--- config.mk ---
export PLATFORM = asap7
export DESIGN_NAME = fb_access_arbiter
export DESIGN_NICKNAME = d
export VERILOG_FILES = /design/src/rtl/fb_pkg.sv /design/src/rtl/fb_read_pipe.sv /design/src/rtl/fb_access_arbiter.sv
export SDC_FILE = /design/constraint.sdc
export NUM_CORES = 1
export LEC_CHECK = 0
export BUFFER_PORTS_ARGS = -buffer_cell BUFx4_ASAP7_75t_R
export CAP_MARGIN = 20
export CORE_ASPECT_RATIO = 1.2
export CORE_MARGIN = 1
export CORE_UTILIZATION = 57
export CORNER = TC
export CTS_BUF_LIST = BUFx8_ASAP7_75t_R
export DETAILED_ROUTE_END_ITERATION = 8
export GPL_TIMING_DRIVEN = 0
export PLACE_DENSITY = 0.79
export SLEW_MARGIN = 20
export SYNTH_ARGS = -nofsm -noshare
export SYNTH_HDL_FRONTEND = slang
export SYNTH_HIERARCHICAL = 1
export SYNTH_MINIMUM_KEEP_SIZE = 0
export SYNTH_SLANG_ARGS = --single-unit
--- constraint.sdc ---
# times in ps, capacitances in fF
create_clock -name clk -period 540 [get_ports clk]
set_input_delay 27 -clock clk [delete_from_list [all_inputs] [get_ports clk]]
set_output_delay 27 -clock clk [all_outputs]
set_load 1 [all_outputs]
--- src/rtl/fb_pkg.sv ---
// Shared constants and types for the frame-buffer access arbiter.
// Window geometry, loader states and read-pipe source tags.
package fb_pkg;

  localparam int DATA_WIDTH = 8;
  localparam int ADDR_WIDTH = 14;
  localparam int COORD_W    = 11;
  localparam int WIDTH      = 110;
  localparam int HEIGHT     = 145;
  localparam int FB_PIXELS  = WIDTH * HEIGHT;

  localparam logic [DATA_WIDTH-1:0] BORDER = 8'h80;

  typedef enum logic [1:0] {
    ST_IDLE,
    ST_FILL,
    ST_HOLD
  } ld_state_e;

  typedef enum logic [1:0] {
    SRC_BORDER,
    SRC_RAM,
    SRC_PASS
  } rd_src_e;

  typedef struct packed {
    logic                  v;
    rd_src_e               src;
    logic [DATA_WIDTH-1:0] pix;
  } rd_tag_t;

endpackage

--- src/rtl/fb_read_pipe.sv ---
// Fixed-latency display read pipe: carries valid, source tag and
// live/border pixel alongside the RAM access, selects q at the end.
module fb_read_pipe
  import fb_pkg::*;
(
  input  logic                  clk,
  input  logic                  rst,
  input  rd_tag_t               tag_i,
  input  logic [DATA_WIDTH-1:0] ram_rdata_i,
  output logic [DATA_WIDTH-1:0] q_o,
  output logic                  q_valid_o
);

  rd_tag_t               s1_q;
  rd_tag_t               s2_q;
  logic [DATA_WIDTH-1:0] q_q;
  logic                  qv_q;
  logic [DATA_WIDTH-1:0] q_d;

  always_comb begin
    q_d = q_q;
    if (s2_q.v) begin
      if (s2_q.src == SRC_RAM) q_d = ram_rdata_i;
      else                     q_d = s2_q.pix;
    end
  end

  always_ff @(posedge clk) begin
    if (rst) begin
      s1_q <= '0;
      s2_q <= '0;
      q_q  <= '0;
      qv_q <= 1'b0;
    end else begin
      s1_q <= tag_i;
      s2_q <= s1_q;
      q_q  <= q_d;
      qv_q <= s2_q.v;
    end
  end

  assign q_o       = q_q;
  assign q_valid_o = qv_q;

endmodule

--- src/rtl/fb_access_arbiter.sv ---
// Single-port frame-buffer arbiter: display reads win the port,
// the frame loader fills every slot the display leaves free.
module fb_access_arbiter
  import fb_pkg::*;
(
  input  logic                  clk,
  input  logic                  rst,
  input  logic                  sw1,
  input  logic                  rd_req,
  input  logic [COORD_W-1:0]    iX,
  input  logic [COORD_W-1:0]    iY,
  input  logic [DATA_WIDTH-1:0] rd,
  output logic [DATA_WIDTH-1:0] q,
  output logic                  q_valid,
  input  logic                  frame_start,
  input  logic                  wr_req,
  input  logic [DATA_WIDTH-1:0] wr_data,
  output logic                  wr_ack,
  output logic                  wr_frame_done,
  output logic [ADDR_WIDTH-1:0] ram_addr,
  output logic                  ram_we,
  output logic [DATA_WIDTH-1:0] ram_wdata,
  input  logic [DATA_WIDTH-1:0] ram_rdata
);

  localparam int AW2 = 2 * COORD_W;

  localparam logic [COORD_W-1:0]    WIN_W   = COORD_W'(WIDTH);
  localparam logic [COORD_W-1:0]    WIN_H   = COORD_W'(HEIGHT);
  localparam logic [ADDR_WIDTH-1:0] PTR_END = ADDR_WIDTH'(FB_PIXELS - 1);
  localparam logic [ADDR_WIDTH-1:0] PTR_ONE = ADDR_WIDTH'(1);

  ld_state_e             state_q, state_d;
  logic [ADDR_WIDTH-1:0] ptr_q, ptr_d;
  logic [ADDR_WIDTH-1:0] addr_q;
  logic                  we_q;
  logic [DATA_WIDTH-1:0] wdata_q;

  logic                  in_win;
  logic [AW2-1:0]        rd_full;
  logic                  ack;
  logic                  done;
  rd_tag_t               tag;

  assign in_win  = rd_req & ~sw1 & (iX < WIN_W) & (iY < WIN_H);
  assign rd_full = AW2'(iX) * AW2'(HEIGHT) + AW2'(iY);

  assign ack = ~rst & wr_req & ~in_win & (state_q == ST_FILL);

  always_comb begin
    state_d = state_q;
    ptr_d   = ptr_q;
    done    = 1'b0;
    unique case (state_q)
      ST_IDLE, ST_HOLD: begin
        if (frame_start) begin
          state_d = ST_FILL;
          ptr_d   = '0;
        end
      end
      ST_FILL: begin
        if (ack) begin
          if (ptr_q == PTR_END) begin
            ptr_d   = '0;
            state_d = ST_HOLD;
            done    = 1'b1;
          end else begin
            ptr_d = ptr_q + PTR_ONE;
          end
        end
        // A restart overrides both the increment and the frame end.
        if (frame_start) begin
          ptr_d   = '0;
          state_d = ST_FILL;
          done    = 1'b0;
        end
      end
      default: state_d = ST_IDLE;
    endcase
  end

  always_ff @(posedge clk) begin
    if (rst) begin
      state_q <= ST_IDLE;
      ptr_q   <= '0;
    end else begin
      state_q <= state_d;
      ptr_q   <= ptr_d;
    end
  end

  always_ff @(posedge clk) begin
    if (rst) begin
      addr_q  <= '0;
      we_q    <= 1'b0;
      wdata_q <= '0;
    end else if (in_win) begin
      addr_q <= rd_full[ADDR_WIDTH-1:0];
      we_q   <= 1'b0;
    end else if (ack) begin
      addr_q  <= ptr_q;
      we_q    <= 1'b1;
      wdata_q <= wr_data;
    end else begin
      we_q <= 1'b0;
    end
  end

  always_comb begin
    tag     = '0;
    tag.v   = rd_req;
    tag.pix = sw1 ? rd : BORDER;
    unique case (1'b1)
      in_win:  tag.src = SRC_RAM;
      sw1:     tag.src = SRC_PASS;
      default: tag.src = SRC_BORDER;
    endcase
  end

  fb_read_pipe u_read_pipe (
    .clk         (clk),
    .rst         (rst),
    .tag_i       (tag),
    .ram_rdata_i (ram_rdata),
    .q_o         (q),
    .q_valid_o   (q_valid)
  );

  assign wr_ack        = ack;
  assign wr_frame_done = done & ~rst;
  assign ram_addr      = addr_q;
  assign ram_we        = we_q;
  assign ram_wdata     = wdata_q;

endmodule

==> flow_summary.ini, run 1 <==
[sta]
maxSlewViolCount = 0
whs_ps = 2.242
fmax_ghz = 2.220
final.period_utilization = 0.8343
setup_violations = 0
hold_viol = 0
slew_headroom = 0.5051
fin_ws_ps = 89.49
finalClockSkew_ps = 3.034
min_period_ps = 450.5
tightestPinTransition_ps = 158.4
rsz0062_at_grt = no
fin_setup_tns_ps = 0

[placed_design]
dp_hpwl_microns = 920.2
port_buffers = 77
pre_cts_ws_ps = 28.97
routabilityCongestion = 0.5627
placedInstanceArea_sq_um = 74.98

[floorplan]
core-area_sq_um = 109.6
pin_count = 86
dieArea_sq_um = 160.3
die_width_microns = 11.72
initial_core_util = 0.5901
rows = 42
die_h_microns = 13.67

[clock_tree]
postCtsSetupBuffers = 0
clock_latency_ps = 53
cts.clk_slew.worst_paths_ps = 16
tritoncts = built
cts_buffer_depth = 2
root_buffer = BUFx8
ctsHoldBuffers = 0
htreeDepth = 3
cts_sinks = 70
cts_resized = 0
cts_buffers = 9

[synth]
synth.area.top_cells = DFFHQNx1 32%, XOR2x2 6.2%, XNOR2x2 6.0%
yosysMostFrequentCell = DFFHQNx1
synth_nets = 574
synth-seq-cells = 70
synthArstFlopShare = 0
synth_area_sq_um = 64.68
yosysTopAreaCellShare = 0.3156
yosysUniqueCellTypes = 40
ys_seq_area_frac = 0.3156
synth_area_leader_cell = DFFHQNx1
ys.flop_type = DFFHQNx1
avgSynthCellArea_sq_um = 0.1273
synth_common_cells = 70 x DFFHQNx1, 66 x INVx1, 41 x AND2x2
ys_warn_count = 33
synthCells = 508

[critical_path]
path_cells = BUFx4 > XOR2x2 > AND3x1 > NOR2x1 > XOR2x2 > FAx1 > OA21x2 > OA21x2 > AO21x1 > OA31x2 > OA21x2 > XOR2x2 > AO21x1
cp-end-kind = register
cp.arrival_ps = 490
slowest_stage = FAx1
start_kind = input pin
crit_required_ps = 579
worstSetupPathType = input pin to register
critPathMaxStageDelay_ps = 109
crit_fanout = 5

[grt]
grt_pass1_wl_mm = 1.858
grt_start_max_net_pins = 14
grt_pass1_vias = 4217
grt.total_usage = 0.08951
globalRouteOverflowTotal = 0

[run_status]
status = finished, final reports clean

[pwr]
swShare = 0.3020
seq_power_share = 0.358
ir_drop_mv = 3.356
p_sw_mw = 0.1353
p_clk_frac = 0.278
p_per_area_nw_per_um2 = 5797
power_frac_comb = 0.364
p_int_mw = 0.3127
power_leakage_nw = 72.69

[hold_path]
min-delay-path-class = input pin to register

[routing]
vias = 4374
ant_nets = 0
drtPass1Iterations = 4
via_per_inst = 6.367
drc = 0
wire_per_inst_microns = 1.638
wirelength_mm = 1.125
drt_iter0_drc = 76

[finish]
design_area_sq_um = 77.30
final_util = 0.7052
final_layout_size_suffix_gt1_frac = 0.4677
synthToLayoutAreaGrowth_pct = 19.52
antenna_cells = 0
final_nets = 664

[run]
cap_violations = 0
[power by group through the flow]
stage	logic, mW	registers [mW]	clock network [mW]
detailed placement	0.164	0.166	0
floorplan	0.140	0.165	0
global placement	0.162	0.166	0
CTS	0.164	0.161	0.125
finish	0.163	0.160	0.125
global route	0.171	0.160	0.130
[per-stage QoR]
step | power [mW] | instances
final | 0.4481 | 687
after global routing | 0.4616 | 687
after CTS | 0.4495 | 685
after detailed placement | 0.3292 | 669
after global placement | 0.3277 | 669
after floorplan | 0.3049 | 508
[area by class of cell]
class	count	area [sq um]
tap	84	2.449
multi-input combinational	346	38.70
clock inverter	7	0.5978
timing repair buffer	79	8.004
inverter	72	3.383
buffer	20	2.187
sequential	70	20.41
clock buffer	9	1.575
fill	617	32.31
[critical path, delay by kind of cell]
kind                       cells  cell delay, ps
AOI/OAI and AO/OA              6             164
adders and majority gates      1             109
xor gates and xnor gates       3             107
buffers and inverters          1              25
and+or+nand+nor                2              56
[cells by family after synthesis]
family,count (synthesis),synth area share
fa+ha+maj,21,0.05839
simple gates,180,0.2520
compound gates,96,0.1664
flops,70,0.3156
buf+inv,92,0.08611
xor+xnor,49,0.1215
[layer usage]
| metal | vias to the layer above | wire length [microns] | global-route usage | share of wire |
|---|---|---|---|---|
| M7 | - | 0 | 0 | 0 |
| M2 | 2288 | 413 | 0.1990 | 0.37 |
| M6 | 0 | 0 | 0 | 0 |
| M5 | 0 | 43 | 0.03686 | 0.038 |
| M3 | 224 | 555 | 0.1796 | 0.49 |
| M1 | 1818 | - | - | - |
| M4 | 44 | 113 | 0.02160 | 0.10 |
[registers in the layout, indices dropped and copies added, names as in the netlist]
signal	flops
ram_addr	14
u_read_pipe/s2_q	11
ram_wdata	8
ptr_q	14
u_read_pipe/q_o	8
u_read_pipe/q_valid_o	1
ram_we	1
u_read_pipe/s1_q	11
state_q	2
[cells in the final DEF, fill, tap and decap left out, drive strengths merged]
master and instances:
AOI21 11, OR2 12, AND5 2, NAND2 31
OAI22 2, DFFHQN 70, OR4 21, OAI21 7
OA22 6, NOR2 29, AOI22 2, BUF 108
XOR2 25, OA211 16, INV 79, MAJ 7
AND4 2, AND2 42, AND3 25, XNOR2 24
AO21 24, FA 14, AO22 1, AO221 2
AO32 1, OR3 16, OA21 22, OA31 2
[worst paths after layout]
kind	start	end	slack, ps	cells after the start
worst max-delay path	iY[7]	ram_addr[11]$_SDFFE_PP0P_	89	13
worst min-delay path	wr_data[1]	ram_wdata[1]$_SDFFE_PP0P_	2	2
worst max register to register	ptr_q[9]$_SDFFE_PP0P_	ptr_q[11]$_SDFFE_PP0P_	204	7
worst min register to register	u_read_pipe/s1_q[8]$_SDFF_PP0_	u_read_pipe/s2_q[8]$_SDFF_PP0_	47	1
No activity file was read; power rests on OpenSTA's default activity.
==> inputs of run 2 (changes only) <==
- clock period: 540 -> 430 ps (I/O delays scaled with it)
==> run 2 against run 1 <==
  * Clock skew rose by 0.91 ps
  * Clock power increased by 31%
  * First-iteration DRC count is 34% higher
  * Sequential share of layout area fell by 0.81 points
  * Sequential cell count unchanged
  * Die area is the same
  * Sequential power is 26% higher
  * Clock-buffer cell count unchanged
  * Via count is 1.9% higher
  * Routed wire length grew 2.6%
  * Combinational power increased by 34%
  * Setup slack lost 81 ps
  * Critical endpoint unchanged
  * Largest cell class unchanged
  * Largest power group unchanged
  * Highest routed layer unchanged
==> flow_summary.ini, run 2 (synthesis gave the netlist of run 1 again) <==
[floorplan]
die_h_microns = 13.67
pin_count = 86
rows = 42
dieArea_sq_um = 160.3
core-area_sq_um = 109.6
initial_core_util = 0.5901
die_width_microns = 11.72

[finish]
synthToLayoutAreaGrowth_pct = 23.31
mostFrequentLayoutCells = 77 x BUFx4, 70 x DFFHQNx1, 66 x INVx1, 40 x AND2x2, 30 x NAND2x1
layout.cells.non_filler = 704
final_common_cell = BUFx4
multi_input_area_sq_um = 39.16
fillers = 578
seqCellArea_sq_um = 20.41
antenna_cells = 0
final_layout_size_suffix_gt1_frac = 0.4887
final_nets = 681

[critical_path]
critPathMaxStageDelay_ps = 79
cp-end-kind = register
cp.arrival_ps = 462
path_cells = BUFx4 > XOR2x2 > AND3x4 > NOR2x1 > XNOR2x2 > FAx1 > INVx1 > OA21x2 > OA21x2 > AO21x1 > OA31x2 > OA21x2 > XOR2x2 > AO21x1
crit_family = compound AO/OA/AOI/OAI gates
worstSetupPathType = input pin to register
crit_fanout = 4
crit_required_ps = 471
start_kind = input pin
critPathBufInv = 2
crit_top_cell = OA21x2
slowest_stage = FAx1

[hold_path]
min-delay-path-class = input pin to register

[routing]
wirelength_mm = 1.154
drt_iter0_drc = 102
via_per_inst = 6.334
vias = 4459
ant_nets = 0
drc = 0
wire_per_inst_microns = 1.639
drtPass1Iterations = 4

[grt]
grt_pass1_wl_mm = 1.931
grt_pass1_vias = 4296
grt_start_max_net_pins = 15
m3_usage = 0.1862
busiest_layer = M2
grt.total_usage = 0.09244
use_m4 = 0.03065
m2_usage = 0.2008
globalRouteOverflowTotal = 0

[sta]
fmax_ghz = 2.372
fin_ws_ps = 8.350
min_period_ps = 421.6
hold_viol = 0
whs_ps = 8.940
tightestPinTransition_ps = 159.6
finalClockSkew_ps = 3.945
slew_headroom = 0.5012
maxSlewViolCount = 0
setup_violations = 0
final.period_utilization = 0.9806

[pwr]
ir_drop_mv = 4.161
power_leakage_nw = 75.53
p_per_area_nw_per_um2 = 7322

[clock_tree]
tritoncts = built
htreeDepth = 3
cts_sinks = 70
cts_buffers = 9
cts.clk_slew.worst_paths_ps = 17
root_buffer = BUFx8
cts_buffer_depth = 2
clock_latency_ps = 55

[placed_design]
pre_cts_ws_ps = -66.20
dp_hpwl_microns = 916.6
numPlacedInstances = 669
routabilityCongestion = 0.5520
port_buffers = 77

[run]
cap_violations = 0

[run_status]
status = finished, final reports clean
==> run 2: worst min-delay path, cell delays in order <==
cell     delay [ps]
BUFx4            22
INVx1             8
NAND2x1           7
AND2x2           18
==> run 2: layout make-up <==
cell class                 count  share of cell area
buffer                        20             0.03163
clock buffer                   9             0.01974
clock inverter                 7             0.01133
inverter                      72             0.04241
multi-input combinational    346              0.4910
sequential                    70              0.2559
tap                           84             0.03071
timing repair buffer          96              0.1172
==> run 2: routing by layer <==
layer  up-vias  wire [microns]
M1        1853               -
M2        2360             425
M3         203             573
M4          43             108
M5           0              47
M6           0               0
M7           -               0
==> run 2: final timing paths <==
check,start,endpoint,slack (ps),cells past startpoint
min reg2reg,u_read_pipe/s1_q[5]$_SDFF_PP0_,u_read_pipe/s2_q[5]$_SDFF_PP0_,47,1
min,rd[7],u_read_pipe/s1_q[7]$_SDFF_PP0_,9,4
max,iY[6],ram_addr[11]$_SDFFE_PP0P_,8,14
max reg2reg,ptr_q[9]$_SDFFE_PP0P_,ptr_q[11]$_SDFFE_PP0P_,100,7
==> run 2: through the flow <==
step | power (mW) | utilization | cell area (sq um) | TNS, ps
finish | 0.5839 | 0.7276 | 79.75 | 0
global route | 0.6016 | 0.7276 | 79.75 | -1.795
CTS | 0.5827 | 0.7241 | 79.37 | 0
detailed placement | 0.4156 | 0.6903 | 75.67 | -306.7
global placement | 0.4134 | 0.6903 | 75.67 | -276.4
floorplan | 0.3849 | - | 65.36 | -57.51
==> run 2: timing repair <==
item / CTS / global route
setup buffers: 4 / 3
hold endpoints to repair: 13 / 0
hold buffers: 12 / 0
gates resized for setup: 0 / 2
pin swaps: 2 / 5
setup endpoints to repair: 2 / 2
==> run 2: power by group <==
part / leakage (nW) / switching, mW / internal, mW / total (mW)
registers: 15.5 / 0.00236 / 0.199 / 0.201
clock network: 3.01 / 0.0829 / 0.0809 / 0.164
logic: 57.0 / 0.0936 / 0.125 / 0.219
==> inputs of run 3 (changes only) <==
- BUFFER_PORTS_ARGS: -buffer_cell BUFx4_ASAP7_75t_R -> -buffer_cell BUFx2_ASAP7_75t_R
- CTS_BUF_LIST: BUFx8_ASAP7_75t_R -> default
- CTS_CLUSTER_SIZE: default -> 12
==> run 3 against run 2 <==
  * Combinational power decreased by 4%
  * Routed wire length up 0.69%
  * Largest power group unchanged
  * Clock power fell by 9%
==> flow_summary.ini, run 3 (synthesis gave the netlist of run 1 again) <==
[clock_tree]
tritoncts = built
root_buffer = BUFx4
cts_resized = 0
htreeDepth = 3
cts_buffer_depth = 2
cts.clk_slew.worst_paths_ps = 24
cts_buffers = 9
clock_latency_ps = 64
cts_sinks = 70

[pwr]
p_per_area_nw_per_um2 = 7150
power_leakage_nw = 70.47
p_total_mw = 0.5584
ir_drop_mv = 5.083

[sta]
setup_violations = 0
whs_ps = 5.955
maxSlewViolCount = 0
final.period_utilization = 0.9761
slew_headroom = 0.5325
fmax_ghz = 2.383
min_period_ps = 419.7
tightestPinTransition_ps = 149.6
rsz0062_at_grt = no
finalClockSkew_ps = 4.324
hold_viol = 0
fin_ws_ps = 10.27
fin_setup_tns_ps = 0

[placed_design]
routabilityCongestion = 0.5625
dp_hpwl_microns = 918.7
port_buffers = 77
pre_cts_ws_ps = -64.04
placedInstanceArea_sq_um = 73.42

[critical_path]
path_cells = BUFx2 > XOR2x2 > AND3x4 > NOR2x2 > XOR2x2 > FAx1 > OA21x2 > OA21x2 > AO21x1 > OA31x2 > OA21x2 > XOR2x2 > AO21x1
worstSetupPathType = input pin to register
worst-path-stages = 13
critPathMaxStageDelay_ps = 112
crit_fanout = 5
r2r_cells = 7
slowest_stage = FAx1
crit_family = compound AO/OA/AOI/OAI gates
critPathBufInv = 1
cp-end-kind = register
start_kind = input pin
cp.arrival_ps = 470
crit_required_ps = 480

[finish]
mostFrequentLayoutCells = 118 x BUFx2, 70 x DFFHQNx1, 66 x INVx1, 40 x AND2x2, 30 x NAND2x1
final_nets = 696
multi_input_area_sq_um = 39.05
design_area_sq_um = 78.11
antenna_cells = 0
final_common_cell = BUFx2
seqCellArea_sq_um = 20.41
synthToLayoutAreaGrowth_pct = 20.76
final_layout_size_suffix_gt1_frac = 0.4992
fillers = 599

[hold_path]
holdPathStages = 5
min-delay-path-class = input pin to register

[run_status]
status = finished, final reports clean

[routing]
vias = 4544
via_per_inst = 6.320
drt_iter0_drc = 76
wirelength_mm = 1.162
drc = 0
drtPass1Iterations = 3
wire_per_inst_microns = 1.616
ant_nets = 0

[floorplan]
initial_core_util = 0.5901
die_h_microns = 13.67
dieArea_sq_um = 160.3
rows = 42
core-area_sq_um = 109.6
pin_count = 86
die_width_microns = 11.72

[grt]
globalRouteOverflowTotal = 0
grt.total_usage = 0.09126
grt_pass1_wl_mm = 1.916
grt_start_max_net_pins = 15
grt_pass1_vias = 4418

[run]
cap_violations = 0
==> run 3: final cells by class <==
type                            count  share of cell area
Inverter                           72             0.04331
Clock inverter                      6             0.01045
Sequential cell                    70              0.2613
Tap cell                           84             0.03136
Clock buffer                       10             0.01736
Timing Repair Buffer              111              0.1040
Multi-Input combinational cell    346              0.4999
Buffer                             20             0.03229
==> run 3: through the flow <==
step	instances	utilization
after floorplan	508	-
after global placement	669	0.6699
after detailed placement	669	0.6699
after CTS	717	0.7110
after global routing	719	0.7126
final	719	0.7126
==> run 3: worst register-to-register path: cells and delay by family, from the launching register on <==
| family | cells | stage delay [ps] |
|---|---|---|
| AND/OR/NAND/NOR | 4 | 161 |
| buffers and inverters | 1 | 10 |
| AO/OA/AOI/OAI | 2 | 86 |
| flip-flops | 1 | 72 |
==> run 3: report_power, final <==
group	switching, mW	internal [mW]	leakage (nW)
clock network	0.0794	0.0694	2.55
logic	0.0928	0.117	52.4
registers	0.00237	0.197	15.5
==> run 3: timing repair <==
| action | in CTS | in global routing |
|---|---|---|
| hold endpoints to repair | 22 | 0 |
| hold buffers | 32 | 0 |
| setup buffers | 0 | 2 |
| endpoints found under the setup margin | 0 | 1 |
==> run 3: layer usage <==
metal,global-route usage,wire length (microns)
M7,0,0
M6,0,0
M5,0.03028,43
M4,0.02889,101
M3,0.1889,577
M2,0.1961,439
==> run 3: worst paths after layout <==
check                                      start                        endpoint  slack (ps)
setup / recovery                           iY[7]       ram_addr[11]$_SDFFE_PP0P_          10
hold / removal                             rd[7]  u_read_pipe/s1_q[7]$_SDFF_PP0_           6
setup reg to reg           ptr_q[9]$_SDFFE_PP0P_           ptr_q[8]$_SDFFE_PP0P_         100
hold reg to reg   u_read_pipe/s1_q[5]$_SDFF_PP0_  u_read_pipe/s2_q[5]$_SDFF_PP0_          45
